[src/rtl/alu_scheduler.sv]
// alu_scheduler
//   Shares one combinational ALU between two requesters. A round-robin
//   arbiter grants one requester in IDLE, the operation is latched, and one
//   (ADD/SUB/AND) or two (MUL/DIVMOD) ALU commands are sequenced before a
//   single 30-bit response is offered.
//
// Handshakes: every channel uses valid/ready. A transfer happens on a rising
//   clock edge where both valid and ready are high. A producer keeps valid and
//   its payload stable until that edge. Ready may depend combinationally on
//   valid. The response channel holds rsp_* stable until the transfer.
//
// Ports
//   clk, reset                 clock, asynchronous active-high reset
//   reqN_valid/op/a/b          request from requester N (N = 0, 1)
//   reqN_ready                 accept strobe; at most one is high per cycle
//   rsp_valid/ready/id/data/err  response channel
//   busy                       high whenever the scheduler is not IDLE
//   alu_A, alu_B, alu_command  registered operands/command to the ALU
//   alu_res                    combinational ALU result
module alu_scheduler (
  input  logic        clk,
  input  logic        reset,
  input  logic        req0_valid,
  input  logic [2:0]  req0_op,
  input  logic [15:0] req0_a,
  input  logic [15:0] req0_b,
  output logic        req0_ready,
  input  logic        req1_valid,
  input  logic [2:0]  req1_op,
  input  logic [15:0] req1_a,
  input  logic [15:0] req1_b,
  output logic        req1_ready,
  output logic        rsp_valid,
  input  logic        rsp_ready,
  output logic        rsp_id,
  output logic [29:0] rsp_data,
  output logic        rsp_err,
  output logic        busy,
  output logic [15:0] alu_A,
  output logic [15:0] alu_B,
  output logic [2:0]  alu_command,
  input  logic [14:0] alu_res
);

  typedef enum logic [1:0] {IDLE, EXEC1, EXEC2, RESP} state_t;

  localparam logic [2:0] OP_MUL    = 3'd3;
  localparam logic [2:0] OP_DIVMOD = 3'd4;

  localparam logic [2:0] CMD_MUL_HI = 3'd4;
  localparam logic [2:0] CMD_REM    = 3'd5;
  localparam logic [2:0] CMD_QUOT   = 3'd6;

  state_t      state, state_nxt;
  logic        last_grant;
  logic [2:0]  op_q;
  logic [14:0] first_q;   // first-phase result (MUL low half or quotient)

  logic        accept;
  logic        grant1;
  logic [2:0]  sel_op;
  logic [15:0] sel_a, sel_b;
  logic        sel_err;
  logic [2:0]  first_cmd;
  logic        two_phase;

  // Grant: a lone requester wins; on a tie the one not granted last time wins.
  always_comb begin
    grant1     = req1_valid && (!req0_valid || !last_grant);
    accept     = (state == IDLE) && (req0_valid || req1_valid);
    req0_ready = accept && !grant1;
    req1_ready = accept && grant1;
    sel_op     = grant1 ? req1_op : req0_op;
    sel_a      = grant1 ? req1_a  : req0_a;
    sel_b      = grant1 ? req1_b  : req0_b;
    // Divisor zero means b[15:1] all clear; the ALU never sees such a divide.
    sel_err    = (sel_op > OP_DIVMOD) ||
                 ((sel_op == OP_DIVMOD) && (sel_b[15:1] == 15'd0));
    first_cmd  = (sel_op == OP_DIVMOD) ? CMD_QUOT : sel_op;
    two_phase  = (op_q == OP_MUL) || (op_q == OP_DIVMOD);
  end

  always_comb begin
    state_nxt = state;
    case (state)
      IDLE:    if (accept) state_nxt = sel_err ? RESP : EXEC1;
      EXEC1:   state_nxt = two_phase ? EXEC2 : RESP;
      EXEC2:   state_nxt = RESP;
      RESP:    if (rsp_ready) state_nxt = IDLE;
      default: state_nxt = IDLE;
    endcase
  end

  always_ff @(posedge clk or posedge reset) begin
    if (reset) state <= IDLE;
    else       state <= state_nxt;
  end

  always_ff @(posedge clk or posedge reset) begin
    if (reset) begin
      last_grant  <= 1'b1;
      op_q        <= 3'd0;
      first_q     <= 15'd0;
      alu_A       <= 16'd0;
      alu_B       <= 16'd0;
      alu_command <= 3'd0;
      rsp_id      <= 1'b0;
      rsp_data    <= 30'd0;
      rsp_err     <= 1'b0;
    end else begin
      // Command is registered so it is valid for the whole EXEC cycle and
      // returns to 0 everywhere else.
      alu_command <= 3'd0;
      if (state == IDLE && state_nxt == EXEC1)
        alu_command <= first_cmd;
      else if (state == EXEC1 && state_nxt == EXEC2)
        alu_command <= (op_q == OP_MUL) ? CMD_MUL_HI : CMD_REM;

      case (state)
        IDLE: begin
          if (accept) begin
            op_q       <= sel_op;
            alu_A      <= sel_a;
            alu_B      <= sel_b;
            rsp_id     <= grant1;
            last_grant <= grant1;
            rsp_err    <= sel_err;
            rsp_data   <= 30'd0;
          end
        end
        EXEC1: begin
          first_q <= alu_res;
          if (!two_phase) rsp_data <= {15'd0, alu_res};
        end
        EXEC2: begin
          // MUL packs {high, low}; DIVMOD packs {quotient, remainder}.
          if (op_q == OP_MUL) rsp_data <= {alu_res, first_q};
          else                rsp_data <= {first_q, alu_res};
        end
        default: ;
      endcase
    end
  end

  assign rsp_valid = (state == RESP);
  assign busy      = (state != IDLE);

endmodule

[config.mk]
export PLATFORM = asap7
export DESIGN_NAME = alu_scheduler
export DESIGN_NICKNAME = d
export VERILOG_FILES = /design/src/rtl/alu_scheduler.sv
export SDC_FILE = /design/constraint.sdc
export NUM_CORES = 1
export LEC_CHECK = 0
export BUFFER_PORTS_ARGS = -buffer_cell BUFx2_ASAP7_75t_R
export CORE_UTILIZATION = 25
export CORNER = TC
export CTS_BUF_LIST = BUFx16f_ASAP7_75t_R
export DETAILED_ROUTE_END_ITERATION = 7
export GPL_TIMING_DRIVEN = 0
export PLACE_DENSITY_LB_ADDON = 0.25
export SYNTH_ARGS = -nofsm -noshare
export SYNTH_HDL_FRONTEND = slang
export SYNTH_SLANG_ARGS = --single-unit
export TNS_END_PERCENT = 1
[constraint.sdc]
# times in ps, capacitances in fF
create_clock -name clk -period 490 [get_ports clk]
set_input_delay 49 -clock clk [delete_from_list [all_inputs] [get_ports clk]]
set_output_delay 49 -clock clk [all_outputs]
set_load 2 [all_outputs]
==> reports/qor.yml, run 1 <==
final_cells: 910
grt_pass1_wl_um: 2860
dp_cells: 894
synth-seq-area-share_pct: 46.4
ys_top_cells_by_count: "INVx1 (94), DFFASRHQNx1 (88), NAND2x1 (58)"
slew_headroom_pct: 69.2
dr.first_iter.drc_count: 116
worstMarginPinSlew_ps: 98.6
hold_viol_final: 0
routedWlPerCell_um: 2.05
cts_resized: 0
syn_area_per_cell_sq_um: 0.138
grt_pass1_vias: 5266
wl_um: 1860
routed_via_density: 6.12
total_power_mw: 1.31
drc: 0
power_density_nw_per_um2: 13700
grt_usage_pct: 6.40
clk_latency_ps: 50
gp_congestion: 0.546
drive_gt1_share_pct: 40.8
regToRegStartpoint: "op_q[0]$_DFFE_PP0P_"
htreeDepth: 3
cts_root_buffer: "BUFx16f"
synth_area_leaders: "DFFASRHQNx1 (46%), NAND2x1 (7.1%), INVx1 (5.7%)"
io_pins: 161
port_buffers: 160
rr_endpoint: "rsp_data[5]$_DFFE_PP0P_"
syn_inst: 521
grt_max_degree: 43
crit_start: "state[0]$_DFF_PP0_"
drtPass1Iterations: 4
fin_util_pct: 33.6
post-route-min-period_ps: 360
required_ps: 441
hp-class: "in -> async"
die-area_sq_um: 359
status: "completed"
maxCapViolCount: 0
setup_violations: 0
start_util_pct: 25.4
cts_tree: "done"
fin_skew_ps: 4.08
use_m4_pct: 3.71
syn_area_sq_um: 71.8
synth_seq_cells: 88
finalSetupTns_ps: 0
cts_setup_buffers: 0
cp.arrival_ps: 311
vias: 5573
dr_wl_m3_um: 819
slew_viol_final: 0
end_kind: "output port"
synth_cell_types: 25
clkTransAtPathRegs_ps: 12
fmax_mhz: 2770
timing.final.crit_share_pct: 73.6
post-dp-hpwl_um: 1460
synth_ff_type: "DFFASRHQNx1"
ant_nets: 0
grtUsagem3_pct: 11.6
r2r_cells: 7
wl_m4_um: 215
holdBufCountCts: 0
n_antenna_cell: 0
post-place-ws_ps: 173
die_y_um: 18.9
yosys_warnings: 1
cts_buffer_depth: 2
r2r_slack_ps: 182
grt_use_m2_pct: 14.1
async_reset_ff_share_pct: 100
synth_top_cell_area_share_pct: 46.4
critPathMaxFanout: 10
overflow: 0
setup.worst_path.end: "req0_ready"
wl_m2_um: 752
nNetsFinal: 871
rsz0062_at_grt: "false"
clock_sinks: 88
die_x_um: 18.9
setup_ws_ps: 130
core_region_area_sq_um: 283
yosysMostFrequentCell: "INVx1"
cp-start-kind: "register"
cts_inserted_buffers: 9
critical_path_class: "reg -> out"
synth_top_area_cell: "DFFASRHQNx1"
peakVddDrop_mv: 3.52
num_rows: 62
grt_busiest_layer: "M2"
syn_to_final_growth_pct: 32.5
leakagePower_nw: 65.5
metrics by stage:
stage / cell area (sq um) / hold slack, ps
5_1_grt: 95.2 / 12.3
6_report: 95.2 / 12.9
3_3_place_gp: 90.9 / 57.1
4_1_cts: 95.2 / 11.6
3_5_place_dp: 91.7 / 57.5
2_1_floorplan: 75.6 / 55.1
layout by cell type, fill, tap and decap left out:
cell type      n
BUFx2        191
INVx1         93
DFFASRHQNx1   88
TIEHIx1       88
NAND2x1       58
AO21x1        40
OA21x2        36
OA211x2       35
AOI21x1       35
AND2x2        33
OR3x1         17
NOR2x1        16
AOI221x1      15
BUFx16f       10
OR4x1          6
AO211x2        3
INVx2          3
OR5x1          2
BUFx3          2
AND3x1         2
INVx5          2
OR2x2          1
OAI21x1        1
AOI22x1        1
BUFx6f         1
AO221x1        1
AO32x1         1
OAI22x1        1
INVx3          1
INVx4          1
INVx6          1
BUFx24         1
report_power, final:
part	total, mW	internal (mW)	switching (mW)
sequential	0.444	0.371	0.0730
combinational	0.636	0.295	0.341
clock	0.227	0.133	0.0947
total	1.31	0.798	0.509
state kept, by name, summed over array words and instances (netlist names):
signal / flops
last_grant: 1
rsp_err: 1
alu_A: 16
rsp_id: 1
alu_B: 16
rsp_data: 30
alu_command: 3
first_q: 15
op_q: 3
state: 2
worst min path at each step:
stage                        startpoint                    to  cells after the start
floorplan           rsp_err$_DFFE_PP0P_   rsp_err$_DFFE_PP0P_                      1
global placement    rsp_err$_DFFE_PP0P_   rsp_err$_DFFE_PP0P_                      1
detailed placement  rsp_err$_DFFE_PP0P_   rsp_err$_DFFE_PP0P_                      1
CTS                               reset  alu_A[3]$_DFFE_PP0P_                      2
global route                      reset  alu_A[5]$_DFFE_PP0P_                      2
finish                            reset  alu_A[5]$_DFFE_PP0P_                      2
layout make-up:
type / count / area (sq um)
Clock buffer: 9 / 2.89
Clock inverter: 7 / 0.583
Multi-Input combinational cell: 304 / 31.7
Inverter: 94 / 4.14
Fill cell: 1448 / 188
Tie cell: 88 / 3.85
Timing Repair Buffer: 162 / 12.4
Buffer: 34 / 2.58
Tap cell: 124 / 3.62
Sequential cell: 88 / 33.4
cell families (layout without fill, tap and decap cells):
kind of cell | count (synthesis) | in the layout | synth area share, %
buffers and inverters | 128 | 306 | 9.32
AND/OR/NAND/NOR | 135 | 135 | 16.6
AO/OA/AOI/OAI | 169 | 169 | 27.5
flip-flops | 88 | 88 | 46.4
other | 1 | 88 | 0.0609
critical path, stage by stage, from the launching register on:
cell	delay [ps]
DFFASRHQNx1	73
AND2x2	34
OA21x2	29
BUFx2	33
BUFx2	43
AND2x2	27
BUFx2	21
routing by layer:
layer,vias to the layer above,part of all wire (%)
M2,3036,40
M6,0,0
M1,2149,-
M5,0,4.1
M7,-,0
M3,310,44
M4,78,12
(Power assumes the default switching activity.)
==> run 2, diff against run 1 <==
Clock period 490 ps to 330 ps, I/O delays scaled along.
==> reports/qor.yml, run 2 (synthesized netlist as in run 1, its figures left out) <==
routedWlPerCell_um: 2.04
post-dp-hpwl_um: 1460
dp_cells: 894
vias: 5603
die_x_um: 18.9
hp-class: "in -> async"
cts_tree: "done"
finalSetupTns_ps: 0
grt_pass1_vias: 5355
post-route-min-period_ps: 313
slew_headroom_pct: 69.7
overflow: 0
power_density_nw_per_um2: 20300
drtPass1Iterations: 4
cp.arrival_ps: 341
io_pins: 161
clk_latency_ps: 48
end_kind: "register"
setup_violations: 0
n_antenna_cell: 0
timing.final.crit_share_pct: 94.8
die-area_sq_um: 359
violations: "negative hold slack"
top_regs: "rsp_data: 30 flops, alu_A: 16 flops, alu_B: 16 flops"
cts_root_buffer: "BUFx16f"
maxCapViolCount: 0
post-place-ws_ps: 14.9
clock_sinks: 88
gp_congestion: 0.549
hold_viol_final: 1
die_y_um: 18.9
largest_reg_flops: 30
htreeDepth: 3
syn_to_final_growth_pct: 32.5
clkTransAtPathRegs_ps: 12
largest_register: "rsp_data"
final_common_cell: "BUFx2"
ant_nets: 0
core_region_area_sq_um: 283
nNetsFinal: 872
wl_um: 1850
drive_gt1_share_pct: 40.7
cp-start-kind: "register"
port_buffers: 160
worstMarginPinSlew_ps: 96.9
cts_buffer_depth: 2
setup_ws_ps: 17.2
cts_inserted_buffers: 9
slew_viol_final: 0
required_ps: 358
grt_pass1_wl_um: 2830
final_cell_mix: "BUFx2 (189), INVx1 (94), DFFASRHQNx1 (88), TIEHIx1 (88), NAND2x1 (58)"
grt_usage_pct: 6.29
start_util_pct: 25.4
fin_skew_ps: 3.65
routed_via_density: 6.16
holdBufCountCts: 0
grt_max_degree: 38
peakVddDrop_mv: 5.25
rsz0062_at_grt: "false"
dr.first_iter.drc_count: 157
critical_path_class: "reg -> reg"
final_cells: 910
critPathMaxFanout: 19
fmax_mhz: 3200
num_rows: 62
hold_ws_ps: -0.833
status: "finished with violations"
leakagePower_nw: 65.5
drc: 0
==> run 2: changes by cell type in the layout (fill, tap and decap cells not counted) <==
cell,delta
BUFx2,-2
INVx6,-1
INVx1,+1
BUFx3,+3
INVx3,+2
INVx4,+2
INVx2,-3
INVx5,-2
==> run 2: layout make-up <==
class	instances	area (sq um)
buffer	33	2.52
clock buffer	9	2.89
clock inverter	6	0.452
fill	1459	188
inverter	94	4.14
multi-input combinational	304	31.7
sequential	88	33.4
tap	124	3.62
tie	88	3.85
timing repair buffer	164	12.6
==> run 2: power breakdown <==
part           internal (mW)  total (mW)  switching (mW)
Sequential             0.551       0.657           0.106
Combinational          0.442       0.952           0.510
Clock                  0.194       0.327           0.133
==> run 2: worst paths after layout <==
check	slack [ps]	to	startpoint	cells past startpoint
setup / recovery	17	alu_A[4]$_DFFE_PP0P_	last_grant$_DFFE_PP1P_	7
hold / removal	-0.8	alu_A[0]$_DFFE_PP0P_	reset	2
setup reg to reg	17	alu_A[4]$_DFFE_PP0P_	last_grant$_DFFE_PP1P_	7
hold reg to reg	57	rsp_err$_DFFE_PP0P_	rsp_err$_DFFE_PP0P_	1
max in group asynchronous	220	rsp_err$_DFFE_PP0P_	reset	4
min in group clk	12	state[1]$_DFF_PP0_	rsp_ready	3
==> run 2: timing repair <==
item / CTS / global route
setup endpoints to repair: 1 / 0
setup buffers: 2 / 0
resized for setup: 1 / 0
==> run 2: layer usage <==
metal | vias up | GRT usage [%] | wire length (um)
M1 | 2150 | - | -
M2 | 3070 | 13.8 | 744
M3 | 306 | 11.3 | 798
M4 | 77 | 4.02 | 236
M5 | 0 | 1.99 | 74
M6 | 0 | 0 | 0
M7 | - | 0 | 0
==> run 2: worst max-delay path: stages (launching register included) <==
cell         delay (ps)
DFFASRHQNx1          63
INVx1                27
AO21x1               32
BUFx2                50
BUFx2                52
NAND2x1              13
OA211x2              38
AOI21x1              13
==> run 2: per-stage QoR <==
step           cell area (sq um)  hold slack, ps  utilization [%]  total power, mW
6_report                    95.1          -0.833             33.6             1.94
4_1_cts                     95.1           0.179             33.6             1.96
3_3_place_gp                90.9            57.2             32.1             1.62
3_5_place_dp                91.7            54.0             32.4             1.63
2_1_floorplan               75.6            41.7                -             1.36
5_1_grt                     95.1           0.728             33.6             2.02
==> run 3, diff against run 2 <==
--- a/constraint.sdc
+++ b/constraint.sdc
@@ -4,2 +4,2 @@
 set_output_delay 33 -clock clk [all_outputs]
-set_load 2 [all_outputs]
+set_load 5 [all_outputs]
==> reports/qor.yml, run 3 (synthesized netlist as in run 1, its figures left out) <==
regToRegStartpoint: "op_q[0]$_DFFE_PP0P_"
final_common_cell: "BUFx2"
drive_gt1_share_pct: 40.7
grt_max_degree: 38
violations: "negative hold slack"
dr.first_iter.drc_count: 157
cp_num_buf_inv: 3
post-place-ws_ps: 14.9
vias: 5597
rsz0062_at_grt: "false"
start_util_pct: 25.4
post-dp-hpwl_um: 1460
drc: 0
final_cells: 910
top_regs: "rsp_data: 30 flops, alu_A: 16 flops, alu_B: 16 flops"
die_y_um: 18.9
slew_headroom_pct: 69.7
io_pins: 161
status: "finished with violations"
hold_viol_final: 1
port_buffers: 160
die-area_sq_um: 359
setup.worst_path.end: "req0_ready"
n_antenna_cell: 0
end_kind: "output port"
syn_to_final_growth_pct: 32.5
cts_inserted_buffers: 9
clk_latency_ps: 48
required_ps: 297
maxCapViolCount: 0
critPathMaxFanout: 10
ant_nets: 0
worstSetupPathDepth: 6
setup_violations: 0
cts_tree: "done"
post-route-min-period_ps: 317
power_density_nw_per_um2: 21800
cts_root_buffer: "BUFx16f"
grt_pass1_vias: 5355
largest_reg_flops: 30
slew_viol_final: 0
cts_buffer_depth: 2
r2r_cells: 7
crit_chain: "AND2x2 -> OA21x2 -> BUFx2 -> BUFx3 -> AND2x2 -> BUFx2"
num_rows: 62
critical_path_class: "reg -> out"
core_region_area_sq_um: 283
dp_cells: 894
overflow: 0
setup_ws_ps: 12.8
hp-class: "in -> async"
timing.final.crit_share_pct: 96.1
nNetsFinal: 872
htreeDepth: 3
cp.arrival_ps: 284
gp_congestion: 0.549
cp_top_family: "buffers and inverters"
crit_start: "state[0]$_DFF_PP0_"
cpPeakStageDelay_ps: 58
fin_skew_ps: 3.62
hold_ws_ps: -0.857
rr_endpoint: "rsp_data[8]$_DFFE_PP0P_"
worstMarginPinSlew_ps: 96.9
die_x_um: 18.9
fmax_mhz: 3150
leakagePower_nw: 65.5
drtPass1Iterations: 4
wl_um: 1850
slowest_stage: "DFFASRHQNx1"
holdBufCountCts: 0
finalSetupTns_ps: 0
peakVddDrop_mv: 5.29
grt_pass1_wl_um: 2830
routedWlPerCell_um: 2.04
final_cell_mix: "BUFx2 (188), INVx1 (94), DFFASRHQNx1 (88), TIEHIx1 (88), NAND2x1 (58)"
cp-start-kind: "register"
grt_usage_pct: 6.29
clock_sinks: 88
clkTransAtPathRegs_ps: 12
routed_via_density: 6.15
largest_register: "rsp_data"
r2r_slack_ps: 24
run 3: through the flow:
step	hold slack (ps)	total power [mW]	util (%)	instance area, sq um
finish	-0.857	2.08	33.6	95.2
detailed placement	54.0	1.77	32.4	91.7
global route	0.728	2.17	33.6	95.2
floorplan	41.7	1.50	-	75.6
CTS	0.179	2.10	33.6	95.1
global placement	57.2	1.76	32.1	90.9
run 3: where the power goes:
part	leakage, nW	internal, mW	switching (mW)
combinational	44.6	0.445	0.648
clock	5.09	0.194	0.133
sequential	15.9	0.551	0.106
run 3: metal layers:
metal	share of wire, %	routed length [um]	GRT usage, %
M7	0	0	0
M6	0	0	0
M5	4.0	74	1.99
M4	13	236	4.02
M3	43	797	11.3
M2	40	744	13.8
run 3: worst min-delay path by stage:
stage	to	slack [ps]	startpoint
after global routing	alu_A[0]$_DFFE_PP0P_	0.7	reset
after floorplan	rsp_data[0]$_DFFE_PP0P_	42	alu_res[0]
final	alu_A[0]$_DFFE_PP0P_	-0.9	reset
after global placement	rsp_err$_DFFE_PP0P_	57	rsp_err$_DFFE_PP0P_
after detailed placement	alu_A[0]$_DFFE_PP0P_	54	reset
after CTS	alu_A[0]$_DFFE_PP0P_	0.2	reset
run 3: repair_timing:
| item | 4_1_cts | 5_1_grt |
|---|---|---|
| pin swaps | 0 | 0 |
| resized for setup | 1 | 1 |
| endpoints found under the setup margin | 1 | 1 |
| setup buffers | 2 | 0 |
| endpoints found under the hold margin | 0 | 0 |
run 3: cell type report:
class                   count  area (sq um)
fillers                  1460           188
flip-flops and latches     88          33.4
multi-input cells         304          31.7
repair buffers            164          12.6
inverters                  94          4.14
tie cells                  88          3.85
well taps                 124          3.62
clock buffers               9          2.89
plain buffers              33          2.54
clock inverters             6         0.452
run 3: worst reg2reg max path: cells and delay by family (launching register included):
family	cells	stage delay [ps]
compound gates	4	114
buf+inv	2	64
flops	1	72
simple gates	1	36
